<file path="src/rtl/pcm_gain_ramp.sv">
// Gain stage for 16-bit PCM around an external signed 16x16 multiplier.
// Ramps the gain toward a target, then rounds and saturates the product back to 16 bits.
module pcm_gain_ramp #(
  parameter int                 MUL_LAT    = 3,
  parameter logic signed [15:0] GAIN_RESET = 16'sd16384,
  parameter int                 RAMP_STEP  = 64
) (
  input  logic               clk,
  input  logic               rst_n,
  input  logic               in_valid,
  input  logic signed [15:0] in_data,
  input  logic signed [15:0] gain_target,
  input  logic               gain_load,
  input  logic               sat_clr,
  output logic signed [15:0] mul_a,
  output logic signed [15:0] mul_b,
  input  logic signed [31:0] mul_p,
  output logic               out_valid,
  output logic signed [15:0] out_data,
  output logic               ramp_busy,
  output logic               sat_flag
);

  localparam logic signed [16:0] STEP17 = 17'(RAMP_STEP);
  localparam logic signed [15:0] STEP16 = 16'(RAMP_STEP);

  logic signed [15:0]  cur_gain_r;
  logic signed [15:0]  tgt_gain_r;
  logic signed [15:0]  mul_a_r;
  logic signed [15:0]  mul_b_r;
  logic [MUL_LAT:0]    vld_pipe_r;
  logic signed [15:0]  out_data_r;
  logic                out_valid_r;
  logic                sat_flag_r;

  logic signed [16:0]  diff_s;
  logic signed [15:0]  next_gain_s;
  logic signed [31:0]  rnd_s;
  logic signed [31:0]  r_s;
  logic                sat_hi_s;
  logic                sat_lo_s;
  logic signed [15:0]  sat_data_s;

  // Next ramp position: one bounded step toward the target, landing exactly on it.
  always_comb begin
    diff_s      = {tgt_gain_r[15], tgt_gain_r} - {cur_gain_r[15], cur_gain_r};
    next_gain_s = cur_gain_r;
    if (diff_s > STEP17) begin
      next_gain_s = cur_gain_r + STEP16;
    end else if (diff_s < -STEP17) begin
      next_gain_s = cur_gain_r - STEP16;
    end else begin
      next_gain_s = tgt_gain_r;
    end
  end

  // Round-half-up of the Q2.14 product, then clamp to the 16-bit range.
  always_comb begin
    rnd_s      = mul_p + 32'sd8192;
    r_s        = rnd_s >>> 14;
    sat_hi_s   = (r_s > 32'sd32767);
    sat_lo_s   = (r_s < -32'sd32768);
    sat_data_s = r_s[15:0];
    if (sat_hi_s) begin
      sat_data_s = 16'sh7fff;
    end else if (sat_lo_s) begin
      sat_data_s = 16'sh8000;
    end else begin
      sat_data_s = r_s[15:0];
    end
  end

  // Gain state: the sample in this cycle already captured the old cur_gain.
  always_ff @(posedge clk or negedge rst_n) begin
    if (!rst_n) begin
      cur_gain_r <= GAIN_RESET;
      tgt_gain_r <= GAIN_RESET;
    end else begin
      if (in_valid) begin
        cur_gain_r <= next_gain_s;
      end
      if (gain_load) begin
        tgt_gain_r <= gain_target;
      end
    end
  end

  // Multiplier operand registers and the valid shadow of the multiplier pipeline.
  always_ff @(posedge clk or negedge rst_n) begin
    if (!rst_n) begin
      mul_a_r    <= 16'sd0;
      mul_b_r    <= 16'sd0;
      vld_pipe_r <= '0;
    end else begin
      if (in_valid) begin
        mul_a_r <= in_data;
        mul_b_r <= cur_gain_r;
      end
      vld_pipe_r <= {vld_pipe_r[MUL_LAT-1:0], in_valid};
    end
  end

  // Output sample register; holds between strobes.
  always_ff @(posedge clk or negedge rst_n) begin
    if (!rst_n) begin
      out_data_r  <= 16'sd0;
      out_valid_r <= 1'b0;
    end else begin
      out_valid_r <= vld_pipe_r[MUL_LAT];
      if (vld_pipe_r[MUL_LAT]) begin
        out_data_r <= sat_data_s;
      end
    end
  end

  // Sticky saturation flag; a clear wins over a coincident set.
  always_ff @(posedge clk or negedge rst_n) begin
    if (!rst_n) begin
      sat_flag_r <= 1'b0;
    end else if (sat_clr) begin
      sat_flag_r <= 1'b0;
    end else if (vld_pipe_r[MUL_LAT] && (sat_hi_s || sat_lo_s)) begin
      sat_flag_r <= 1'b1;
    end
  end

  assign mul_a     = mul_a_r;
  assign mul_b     = mul_b_r;
  assign out_data  = out_data_r;
  assign out_valid = out_valid_r;
  assign sat_flag  = sat_flag_r;
  assign ramp_busy = (cur_gain_r != tgt_gain_r);

endmodule

</file>
<file path="config.mk">
export PLATFORM = asap7
export DESIGN_NAME = pcm_gain_ramp
export DESIGN_NICKNAME = d
export VERILOG_FILES = /design/src/rtl/pcm_gain_ramp.sv
export SDC_FILE = /design/constraint.sdc
export NUM_CORES = 1
export LEC_CHECK = 0
export BUFFER_PORTS_ARGS = -buffer_cell BUFx2_ASAP7_75t_R
export CAP_MARGIN = 25
export CORE_MARGIN = 1
export CORE_UTILIZATION = 50
export CORNER = BC
export CTS_CLUSTER_DIAMETER = 5
export DETAILED_ROUTE_END_ITERATION = 10
export HOLD_SLACK_MARGIN = 15.0
export PLACE_DENSITY = 0.74
export SLEW_MARGIN = 30
export SYNTH_ARGS = -nofsm -noshare
export SYNTH_HDL_FRONTEND = slang
export SYNTH_SLANG_ARGS = --single-unit
export TNS_END_PERCENT = 100
</file>
<file path="constraint.sdc">
# times in ps, capacitances in fF
create_clock -name clk -period 450 [get_ports clk]
set_clock_uncertainty 15 [all_clocks]
set_input_delay 22.5 -clock clk [delete_from_list [all_inputs] [get_ports clk]]
set_output_delay 22.5 -clock clk [all_outputs]
set_load 0.5 [all_outputs]
</file>
# [After elaboration in Yosys (flattened, before gate mapping)]
# Cells that the tools add are included.
[totals] reg_bits=86 inputBits=69 output_inout_bits=51 word_cells=26
[op_classes] n_addsub=4 n_lt_le_gt_ge=4 eq_ne=1 n_mux=6 reduce_logical=3
[op_table] operator="16-bit two-way mux" count=4
[op_table] operator="32-bit by 15-bit adder with 32-bit output, second input constant" count=1
[op_table] operator="18-bit by 16-bit greater-than comparator with 1-bit output, second input constant" count=1
[op_table] operator="18-bit by 16-bit < comparator with 1-bit output, second input constant" count=1
[op_table] operator="17-bit by 8-bit greater-than comparator with 1-bit output, second input constant" count=1
[op_table] operator="17-bit by 7-bit < comparator with 1-bit output, second input constant" count=1
[op_table] operator="16-bit by 16-bit subtractor with 17-bit output" count=1
[op_table] operator="16-bit by 8-bit adder with 16-bit output, second input constant" count=1
[op_table] operator="16-bit != test" count=1
[op_table] operator="16-bit by 8-bit subtractor with 16-bit output, second input constant" count=1
[op_table] operator="1-bit two-way mux" count=2
[op_table] operator="2-bit nonzero test" count=1
[op_table] operator="1-bit logical AND" count=1
[op_table] operator="1-bit logical OR" count=1

# [Depth between registers and ports, before layout]
# Gate-level depths: netlist (run 1).
[logic_depth] word_depth=6 ltp_mapped=16 mapped_depth_nobuf=14

# [Least setup slack after synthesis (run 1)]
# OpenSTA, ideal clock, no wires.
[synth_timing] path_type="flip-flop to flip-flop" startpoint="register cur_gain_r[9]" endpoint="register cur_gain_r[13]" setup_ps=14.7 arrival_ps=400.6 required_ps=420.3 setup_slack_ps=19.7 stages_incl_launch_ff=17 path_buffers=2 synth_period_minus_slack_ps=430.3 path_cell_list="DFFASRHQNx1 > BUFx4f > INVx1 > OA211x2 > OR4x1 > AO21x1 > AND3x1 > MAJx2 > MAJx2 > FAx1 > INVx1 > AND4x1 > AND5x1 > AO31x2 > BUFx6f > AO21x1 > OA31x2"
[synth_via] elab_chain_cells=4 elab_cells_between_ends=7 classes_between="add/sub: 3; order compare: 2; mux: 2"
[synth_rtl] item="start: declaration" line="27" source="logic signed [15:0] cur_gain_r;"
[synth_rtl] item="start signal: assignment" line="80" source="cur_gain_r <= next_gain_s;"
[synth_rtl] item="16-bit by 16-bit subtractor with 17-bit output" line="46" source="diff_s = {tgt_gain_r[15], tgt_gain_r} - {cur_gain_r[15], cur_gain_r};"
[synth_rtl] item="17-bit by 7-bit < comparator with 1-bit output" line="50" source="end else if (diff_s < -STEP17) begin"
[synth_rtl] item="16-bit two-way mux" line="50"
[synth_rtl] item="16-bit two-way mux *" line="48" source="if (diff_s > STEP17) begin"
# Every way passes the cells marked *; elsewhere a longest branch is shown, timed or not.
# A chain may end at the register's enable or synchronous reset.

# [Worst setup path in the final report (run 1)]
[layout_timing] startpoint="register tgt_gain_r[10]" endpoint="register cur_gain_r[6]"
[layout_via] elab_chain_cells=4 elab_cells_between_ends=5 classes_between="add/sub: 1; order compare: 2; mux: 2"
[layout_rtl] item="start: declaration" line="28" source="logic signed [15:0] tgt_gain_r;"
[layout_rtl] item="start signal: assignment" line="83" source="tgt_gain_r <= gain_target;"
[layout_rtl] item="16-bit by 16-bit subtractor with 17-bit output *" line="46"
[layout_rtl] item="17-bit by 7-bit < comparator with 1-bit output" line="50"
[layout_rtl] item="16-bit two-way mux" line="50"
[layout_rtl] item="16-bit two-way mux *" line="48"
# Marked as above.

==> impl_metrics.ini, run 1 <==
[status]
status = finished clean

[synthesis]
synthesis.instances = 670
synth.distinct_cells = 41
async_flop_share_pct = 100
ys_ff_latch = 86
avgSynthCellArea_sq_um = 0.134
synth_area_sq_um = 89.7
synthFlopType = DFFASRHQNx1
yosysSeqAreaShare_pct = 36.4
synth_warnings = 1

[cts]
insertion_delay_ps = 51
numCtsBuffers = 9
clock_path_buffers = 2
cts_tree = done
cts-root-buf = BUFx4
h-tree-depth = 3
clk_pin_slew_ps = 22
cts.sink_count = 86

[floorplan]
initial_core_util_pct = 50.8
fp.dieArea_sq_um = 237
die_h_um = 15.4
ios = 120
fp-row-count = 49
fp.dieW_um = 15.4
core_area_sq_um = 176

[detailed_routing]
drcViolationCount = 0
num_vias = 8002
postRouteAntennaNets = 0
finalWirelength_mm = 2.29
via_per_inst = 6.70
drtIter0Drc = 182
wl_per_cell_um = 1.91
firstDrtPassIters = 4

[timing]
hold_viol = 0
worst_pin_slew_ps = 180
clock.fmax_ghz = 2.27
relSlewSlack_pct = 43.9
min_period_ps = 441
setup_tns_ps = 0
timing.hold.ws_ps = 15.5
finalCritPeriodShare_pct = 98.1
rsz0062_at_grt = false
finalSetupViolCount = 0
finalMaxSlewViolations = 0

[setup_path]
cp.arrival_ps = 471
slowest_delay_ps = 62
crit_buf_inv = 3
path_max_fanout = 17
crit_slowest_cell = DFFASRHQNx1
crit_family = simple AND/OR/NAND/NOR gates
setup.worst_path.class = flop to flop
cp-end-kind = flop
cp_cell_sequence = XNOR2x2 > AND4x1 > NAND2x1 > AO21x1 > AND3x1 > MAJx2 > MAJx2 > FAx1 > BUFx3 > INVx1 > AND4x1 > AND5x1 > AO31x2 > BUFx3 > NAND3x1 > OA211x2
required_ps = 480
start_kind = flop

[placed_design]
place.gp.congestion = 0.619
io_buffers = 106
post-dp-hpwl_mm = 1.47

[global_route]
grt_max_degree = 65
grt_pass1_vias = 7646
grt_overflow = 0
gr-usage-all-layers_pct = 11.5
grt_pass1_wl_mm = 3.63

[cells_and_area]
drive_gt1_share_pct = 51.1
areaGrowthSynthToFinish_pct = 36.8
multi_input_area_sq_um = 50.1
final-seq-area_sq_um = 32.6
n_fill_cell = 783
diodes = 0
final_nets = 1162

[min_path]
min_path_type = input pin to async pin

[power]
clockPowerShare_pct = 12.5
power.switching_w = 0.000632
p_leak_nw = 67.5
pwr-share-seq_pct = 24.5
power.internal_w = 0.000897
combinationalPowerShare_pct = 63.0
ir_drop_v = 0.00355
power_density_nw_per_um2 = 12500
switching_share_pct = 41.3

[flow_run]
cap_violations = 0
[Yosys cell counts, types with 3 or more instances]
master / instances / area share, %
AO31x2: 4 / 1.0
OA21x2: 51 / 5.8
NAND3x1: 8 / 1.4
AO32x1: 4 / 0.52
AO22x1: 7 / 1.0
AO21x1: 64 / 6.2
OR3x1: 11 / 1.1
DFFASRHQNx1: 86 / 36
MAJx2: 5 / 0.73
INVx1: 97 / 4.7
AND2x2: 50 / 4.9
XOR2x2: 9 / 1.6
NOR3x1: 4 / 0.72
OR2x2: 8 / 0.78
AND3x1: 24 / 2.3
XNOR2x2: 30 / 5.4
OR4x1: 9 / 1.0
OA211x2: 12 / 1.6
NOR2x1: 27 / 2.6
OA31x2: 7 / 1.7
OAI21x1: 17 / 2.2
OR5x1: 5 / 0.65
AOI22x1: 4 / 0.65
AND5x1: 8 / 1.0
AO221x1: 3 / 0.49
AOI211x1: 5 / 0.98
BUFx2: 29 / 2.4
NAND2x1: 42 / 4.1
AO211x2: 3 / 0.78
AND4x1: 10 / 1.1
BUFx3: 3 / 0.29
AOI21x1: 10 / 1.3
[repair_timing]
action                                 in CTS  in global routing
setup endpoints to repair                   0                  2
resized for setup                           0                  1
endpoints found under the hold margin      95                  9
hold buffers                              199                 13
setup buffers                               0                  2
[cell type report]
cell class	instances	area share, %
clock buffers	10	0.939
clock inverters	6	0.808
inverters	97	3.46
multi-input cells	451	40.8
flip-flops and latches	86	26.6
well taps	98	2.33
tie cells	86	3.07
repair buffers	361	22.0
[layout by cell type (no fill, tap or decap), types with 7 or more instances in the layout]
cell type,Yosys,final
BUFx2,29,318
INVx1,97,97
DFFASRHQNx1,86,86
TIEHIx1,1,86
AO21x1,64,64
OA21x2,51,51
AND2x2,50,50
BUFx3,3,42
NAND2x1,42,41
XNOR2x2,30,30
NOR2x1,27,27
AND3x1,24,24
OAI21x1,17,17
OA211x2,12,12
OR3x1,11,11
AND4x1,10,10
AOI21x1,10,10
XOR2x2,9,9
OR4x1,9,9
BUFx4,0,9
NAND3x1,8,8
OR2x2,8,8
AND5x1,8,8
AO22x1,7,7
OA31x2,7,7
[layer usage]
layer  vias up  track usage [%]  routed length (um)
M1        3029                -                   -
M2        4315             24.5                 769
M3         574             25.2                1210
M4          84             3.11                 233
M5           0             2.97                  74
M6           0                0                   0
M7           -                0                   0
[worst reg2reg max path, stage by stage, from the launching register on]
cell and delay, ps:
DFFASRHQNx1 62, XNOR2x2 28, AND4x1 28, NAND2x1 11, AO21x1 21, AND3x1 15
MAJx2 21, MAJx2 21, FAx1 40, BUFx3 22, INVx1 7, AND4x1 21
AND5x1 30, AO31x2 35, BUFx3 22, NAND3x1 7, OA211x2 31
[kinds of logic after synthesis]
kind of cell | count (synthesis) | synth area share (%)
AND/OR/NAND/NOR | 206 | 21.8
other | 1 | 0.0488
buffers and inverters | 132 | 7.84
flip-flops | 86 | 36.4
AO/OA/AOI/OAI | 198 | 25.6
adder cells (fa/ha/maj) | 6 | 0.959
XOR/XNOR | 41 | 7.36
[sequential cells by signal, indices dropped and copies added (netlist names)]
register and cells:
tgt_gain_r 16, out_data 16, vld_pipe_r 4, mul_b 16
sat_flag 1, cur_gain_r 16, mul_a 16, out_valid 1
[worst paths after layout]
kind	start	to	slack (ps)	cells after the start
worst max-delay path	tgt_gain_r[10]	cur_gain_r[6]	9	16
worst min register to register	vld_pipe_r[0]	vld_pipe_r[1]	16	1
worst min-delay path	rst_n	tgt_gain_r[14]	16	6
max in group asynchronous	rst_n	tgt_gain_r[9]	334	6
worst max register to register	tgt_gain_r[10]	cur_gain_r[6]	9	16
min in group clk	vld_pipe_r[0]	vld_pipe_r[1]	16	1
[through the flow]
step | util [%] | setup WS (ps) | cell area (sq um) | total power, W | std cells
floorplan | - | 19.7 | 93.4 | 0.00110 | 755
global placement | 59.4 | 16.4 | 105 | 0.00126 | 965
detailed placement | 59.4 | 14.8 | 105 | 0.00128 | 965
CTS | 68.9 | 9.65 | 121 | 0.00151 | 1180
global route | 69.5 | 0.278 | 123 | 0.00158 | 1195
finish | 69.5 | 8.57 | 123 | 0.00153 | 1195
[power by group through the flow]
| stage | clock network [W] | logic (W) | registers [W] |
|---|---|---|---|
| floorplan | 0 | 0.000737 | 0.000367 |
| detailed placement | 0 | 0.000897 | 0.000382 |
| global placement | 0 | 0.000883 | 0.000381 |
| global route | 0.000200 | 0.000997 | 0.000378 |
| CTS | 0.000192 | 0.000945 | 0.000375 |
| finish | 0.000191 | 0.000964 | 0.000375 |
Power figures use the tool's default switching activity.
==> run 2: changes to the inputs <==
--- a/config.mk
+++ b/config.mk
@@ -13,7 +13,7 @@
 export CTS_CLUSTER_DIAMETER = 5
 export DETAILED_ROUTE_END_ITERATION = 10
 export HOLD_SLACK_MARGIN = 15.0
-export PLACE_DENSITY = 0.74
+export PLACE_DENSITY = 0.79
 export SLEW_MARGIN = 30
 export SYNTH_ARGS = -nofsm -noshare
 export SYNTH_HDL_FRONTEND = slang
==> run 2 against run 1 <==
  * First-iteration DRC count shrank 9.3%
  * Clock-buffer cell count increased by 2
  * Utilization decreased by 0.36 points
  * Sequential cell count is the same
  * Die area did not move
  * Combinational power decreased by 3.2%
  * Wire length decreased by 3.9%
  * Largest cell class unchanged
  * Setup slack improved by 6.4 ps
  * Global-route usage is 0.47 points lower
  * Via count down 1.6%
==> impl_metrics.ini, run 2 (synthesized netlist as in run 1, its figures left out) <==
[status]
status = finished clean

[cts]
cts-root-buf = BUFx4
cts_tree = done
h-tree-depth = 3
cts_resized = 0
cts.sink_count = 86
numCtsBuffers = 9
clock_path_buffers = 2
postCtsSetupRepairBufs = 0
insertion_delay_ps = 50
clk_pin_slew_ps = 22
ctsHoldBuffers = 197

[floorplan]
core_area_sq_um = 176
initial_core_util_pct = 50.8
die_h_um = 15.4
fp.dieW_um = 15.4
fp.dieArea_sq_um = 237
fp-row-count = 49
ios = 120

[detailed_routing]
num_vias = 7873
drtIter0Drc = 165
wl_per_cell_um = 1.85
firstDrtPassIters = 4
via_per_inst = 6.64
postRouteAntennaNets = 0
drcViolationCount = 0
finalWirelength_mm = 2.20

[setup_path]
crit_buf_inv = 2
crit_family = simple AND/OR/NAND/NOR gates
cpMostUsedCell = MAJx2
cp_cell_sequence = INVx1 > OA211x2 > OR4x1 > AO21x1 > AND3x1 > MAJx2 > MAJx2 > FAx1 > BUFx3 > AND5x1 > NAND3x1 > OR5x1 > AND2x2 > AO222x2 > OA21x2
crit_slowest_cell = DFFASRHQNx1
start_kind = flop
path_max_fanout = 9
r2r_end = cur_gain_r[15]
required_ps = 481
r2r_setup_slack_ps = 15
regToRegStartpoint = cur_gain_r[10]
cp-end-kind = flop
cp.arrival_ps = 466
setup.worst_path.class = flop to flop
slowest_delay_ps = 56
r2r_cells = 15

[timing]
clock.fmax_ghz = 2.30
worst_pin_slew_ps = 186
hold_viol = 0
finalMaxSlewViolations = 0
relSlewSlack_pct = 41.9
timing.final.ws_setup_ps = 14.9
min_period_ps = 435
timing.hold.ws_ps = 14.5
rsz0062_at_grt = false
setup_tns_ps = 0
finalCritPeriodShare_pct = 96.7
finalSetupViolCount = 0

[power]
ir_drop_v = 0.00360
power_density_nw_per_um2 = 12400
pwr-share-seq_pct = 24.9
combinationalPowerShare_pct = 61.9
switching_share_pct = 40.9
power.internal_w = 0.000891
clockPowerShare_pct = 13.2
power.switching_w = 0.000617
p_leak_nw = 67.0

[min_path]
min_path_type = flop to flop
hold_end = vld_pipe_r[2]
min_from = vld_pipe_r[1]
min_path_cells = 1

[flow_run]
cap_violations = 0

[global_route]
grt_max_degree = 51
grt_overflow = 0
gr-usage-all-layers_pct = 11.0
grt_pass1_vias = 7270
grt_pass1_wl_mm = 3.46

[placed_design]
io_buffers = 106
place.gp.congestion = 0.607
post-dp-hpwl_mm = 1.38
pre_cts_ws_ps = 22.1

[cells_and_area]
final_nets = 1153
diodes = 0
drive_gt1_share_pct = 50.6
areaGrowthSynthToFinish_pct = 36.1
final_cell_mix = BUFx2 (314), INVx1 (97), DFFASRHQNx1 (86), TIEHIx1 (86), AO21x1 (64)
layout_commonest_cell = BUFx2
-- run 2: cell type report --
type,instances,area [sq um]
flip-flops and latches,86,32.6
clock inverters,4,0.860
multi-input cells,451,50.0
well taps,98,2.86
repair buffers,352,26.3
tie cells,86,3.76
inverters,97,4.24
fillers,824,54.4
clock buffers,12,1.44
-- run 2: worst max-delay path by stage --
| stage | start | to | slack (ps) | depth (start not counted) |
|---|---|---|---|---|
| floorplan | cur_gain_r[9] | cur_gain_r[13] | 20 | 16 |
| global placement | cur_gain_r[10] | cur_gain_r[15] | 23 | 15 |
| detailed placement | cur_gain_r[10] | cur_gain_r[10] | 22 | 15 |
| CTS | cur_gain_r[10] | cur_gain_r[15] | 17 | 15 |
| global route | cur_gain_r[10] | cur_gain_r[15] | 3 | 15 |
| finish | cur_gain_r[10] | cur_gain_r[15] | 15 | 15 |
-- run 2: per-stage QoR --
stage          instances  total power [W]  cell area (sq um)  util [%]
6_report            1186          0.00151                122      69.2
3_5_place_dp         962          0.00126                105      59.3
4_1_cts             1175          0.00150                121      68.7
3_3_place_gp         962          0.00125                105      59.3
2_1_floorplan        755          0.00110               93.4         -
5_1_grt             1186          0.00156                122      69.2
-- run 2: power groups by stage --
stage,sequential [W],combinational (W),clock (W)
after floorplan,0.000367,0.000737,0
after global placement,0.000382,0.000870,0
after detailed placement,0.000382,0.000876,0
after CTS,0.000375,0.000921,0.000200
after global routing,0.000379,0.000970,0.000207
final,0.000376,0.000933,0.000199
-- run 2: metal layers --
layer  global-route usage [%]  wire (um)  up-vias
M5                       2.49         65        3
M3                       24.1       1160      524
M4                       2.45        222       70
M1                          -          -     3010
M6                          0          1        0
M2                       24.4        752     4266
M7                          0          0        -
==> run 3: changes to the inputs <==
--- a/config.mk
+++ b/config.mk
@@ -8,12 +8,12 @@
 export BUFFER_PORTS_ARGS = -buffer_cell BUFx2_ASAP7_75t_R
 export CAP_MARGIN = 25
 export CORE_MARGIN = 1
-export CORE_UTILIZATION = 50
+export CORE_UTILIZATION = 58
 export CORNER = BC
 export CTS_CLUSTER_DIAMETER = 5
 export DETAILED_ROUTE_END_ITERATION = 10
 export HOLD_SLACK_MARGIN = 15.0
-export PLACE_DENSITY = 0.79
+export PLACE_DENSITY = 0.88
 export SLEW_MARGIN = 30
 export SYNTH_ARGS = -nofsm -noshare
 export SYNTH_HDL_FRONTEND = slang
==> run 3 against run 2 <==
  * Combinational power grew 3.4%
  * Via count grew 5.6%
  * Wire length grew 15%
  * Setup slack lost 8.4 ps
  * Largest power group unchanged
  * Cell area shrank 0.57%
==> impl_metrics.ini, run 3 (synthesized netlist as in run 1, its figures left out) <==
[timing]
finalSetupViolCount = 0
setup_tns_ps = 0
worst_pin_slew_ps = 177
finalMaxSlewViolations = 0
clock.fmax_ghz = 2.26
finalCritPeriodShare_pct = 98.5
timing.final.ws_setup_ps = 6.56
hold_viol = 0
relSlewSlack_pct = 44.8
min_period_ps = 443
rsz0062_at_grt = false

[setup_path]
regToRegStartpoint = cur_gain_r[10]
cp.arrival_ps = 477
crit_buf_inv = 2
cpMostUsedCell = MAJx2
r2r_cells = 15
path_max_fanout = 7
crit_family = simple AND/OR/NAND/NOR gates
required_ps = 484
setup.worst_path.class = flop to flop
cp-end-kind = flop
critPathLaunch = cur_gain_r[10]
start_kind = flop
slowest_delay_ps = 55
cp.depth = 15
crit_slowest_cell = DFFASRHQNx1
cp_cell_sequence = INVx1 > OA211x2 > OR4x1 > AO21x1 > AND3x1 > MAJx2 > MAJx2 > FAx1 > BUFx3 > AND5x1 > NAND3x1 > OR5x1 > AND2x2 > AO222x2 > AO22x1

[cells_and_area]
multi_input_area_sq_um = 50.0
post-route-util_pct = 80.8
final-seq-area_sq_um = 32.6
drive_gt1_share_pct = 50.6
final_cell_mix = BUFx2 (313), INVx1 (97), DFFASRHQNx1 (86), TIEHIx1 (86), AO21x1 (64)
layout_commonest_cell = BUFx2
areaGrowthSynthToFinish_pct = 35.3
diodes = 0
n_fill_cell = 550
final_nets = 1151

[detailed_routing]
firstDrtPassIters = 4
finalWirelength_mm = 2.52
num_vias = 8313
postRouteAntennaNets = 0
via_per_inst = 7.07
wl_per_cell_um = 2.15
drcViolationCount = 0
drtIter0Drc = 176

[floorplan]
initial_core_util_pct = 59.7
die_h_um = 14.4
fp.dieW_um = 14.4
ios = 120
fp.dieArea_sq_um = 208
core_area_sq_um = 150
fp-row-count = 45

[cts]
numCtsBuffers = 9
clk_pin_slew_ps = 22
cts.sink_count = 86
cts_tree = done
h-tree-depth = 3
insertion_delay_ps = 52
clock_path_buffers = 2
cts-root-buf = BUFx4
cts_resized = 0

[placed_design]
place.gp.congestion = 0.629
post-dp-hpwl_mm = 1.46
io_buffers = 106
pre_cts_ws_ps = 23.2

[global_route]
grt_pass1_wl_mm = 3.81
grt_pass1_vias = 7673
grt_overflow = 0
gr-usage-all-layers_pct = 14.2
grt_max_degree = 65

[min_path]
min_path_cells = 6
min_from = gain_target[5]
min_path_type = input pin to flop

[power]
p_leak_nw = 66.8
power_density_nw_per_um2 = 12600
ir_drop_v = 0.00383

[flow_run]
cap_violations = 0

[status]
status = finished clean
-- run 3: changes by cell type in the layout (fill, tap and decap cells not counted) --
cell / previous run / this run
BUFx3: 37 / 36
BUFx8: 3 / 0
BUFx2: 314 / 313
INVx3: 0 / 1
BUFx12: 0 / 1
BUFx6f: 1 / 2
INVx4: 1 / 2
CKINVDCx5p33: 1 / 0
-- run 3: power by group --
group,switching [W],internal (W),total [W]
logic,0.000480,0.000485,0.000965
clock network,0.000112,0.0000741,0.000186
registers,0.0000515,0.000324,0.000376
total,0.000643,0.000884,0.00153
-- run 3: what timing repair did --
| action | in CTS | in global routing |
|---|---|---|
| hold endpoints to repair | 83 | 8 |
| hold buffers | 196 | 10 |
| setup buffers | 0 | 0 |
-- run 3: final timing paths --
kind,end,slack [ps]
worst max-delay path,cur_gain_r[10],7
worst min-delay path,tgt_gain_r[5],16
worst max register to register,cur_gain_r[10],7
worst min register to register,vld_pipe_r[3],17
max in group asynchronous,cur_gain_r[14],344
min in group asynchronous,mul_b[4],19
-- run 3: final cells by class --
class                           count  area share, %
Timing Repair Buffer              350           21.6
Inverter                           97           3.50
Sequential cell                    86           26.9
Tie cell                           86           3.10
Clock buffer                       11           1.01
Multi-Input combinational cell    451           41.2
Clock inverter                      5          0.577
Tap cell                           90           2.16
-- run 3: stage by stage --
stage	hold slack (ps)	total power [W]	area, sq um	cells
final	16.5	0.00153	121	1176
after global routing	15.4	0.00156	121	1176
after CTS	1.94	0.00149	121	1166
after detailed placement	16.9	0.00126	104	954
after global placement	16.2	0.00125	104	954
after floorplan	-18.3	0.00110	93.4	755
-- run 3: worst min-delay path: stages --
cell and delay, ps:
BUFx2 11, BUFx2 12, BUFx2 12, BUFx2 12, AO21x1 13, BUFx2 13
-- run 3: routing by layer --
layer,global-route usage [%],vias to the layer above,routed length (um),part of all wire [%]
M7,0,-,0,0
M6,0,0,0,0
M5,3.87,2,100,4.0
M4,3.11,115,303,12
M3,33.4,791,1390,55
M2,28.1,4397,726,29
M1,-,3008,-,-
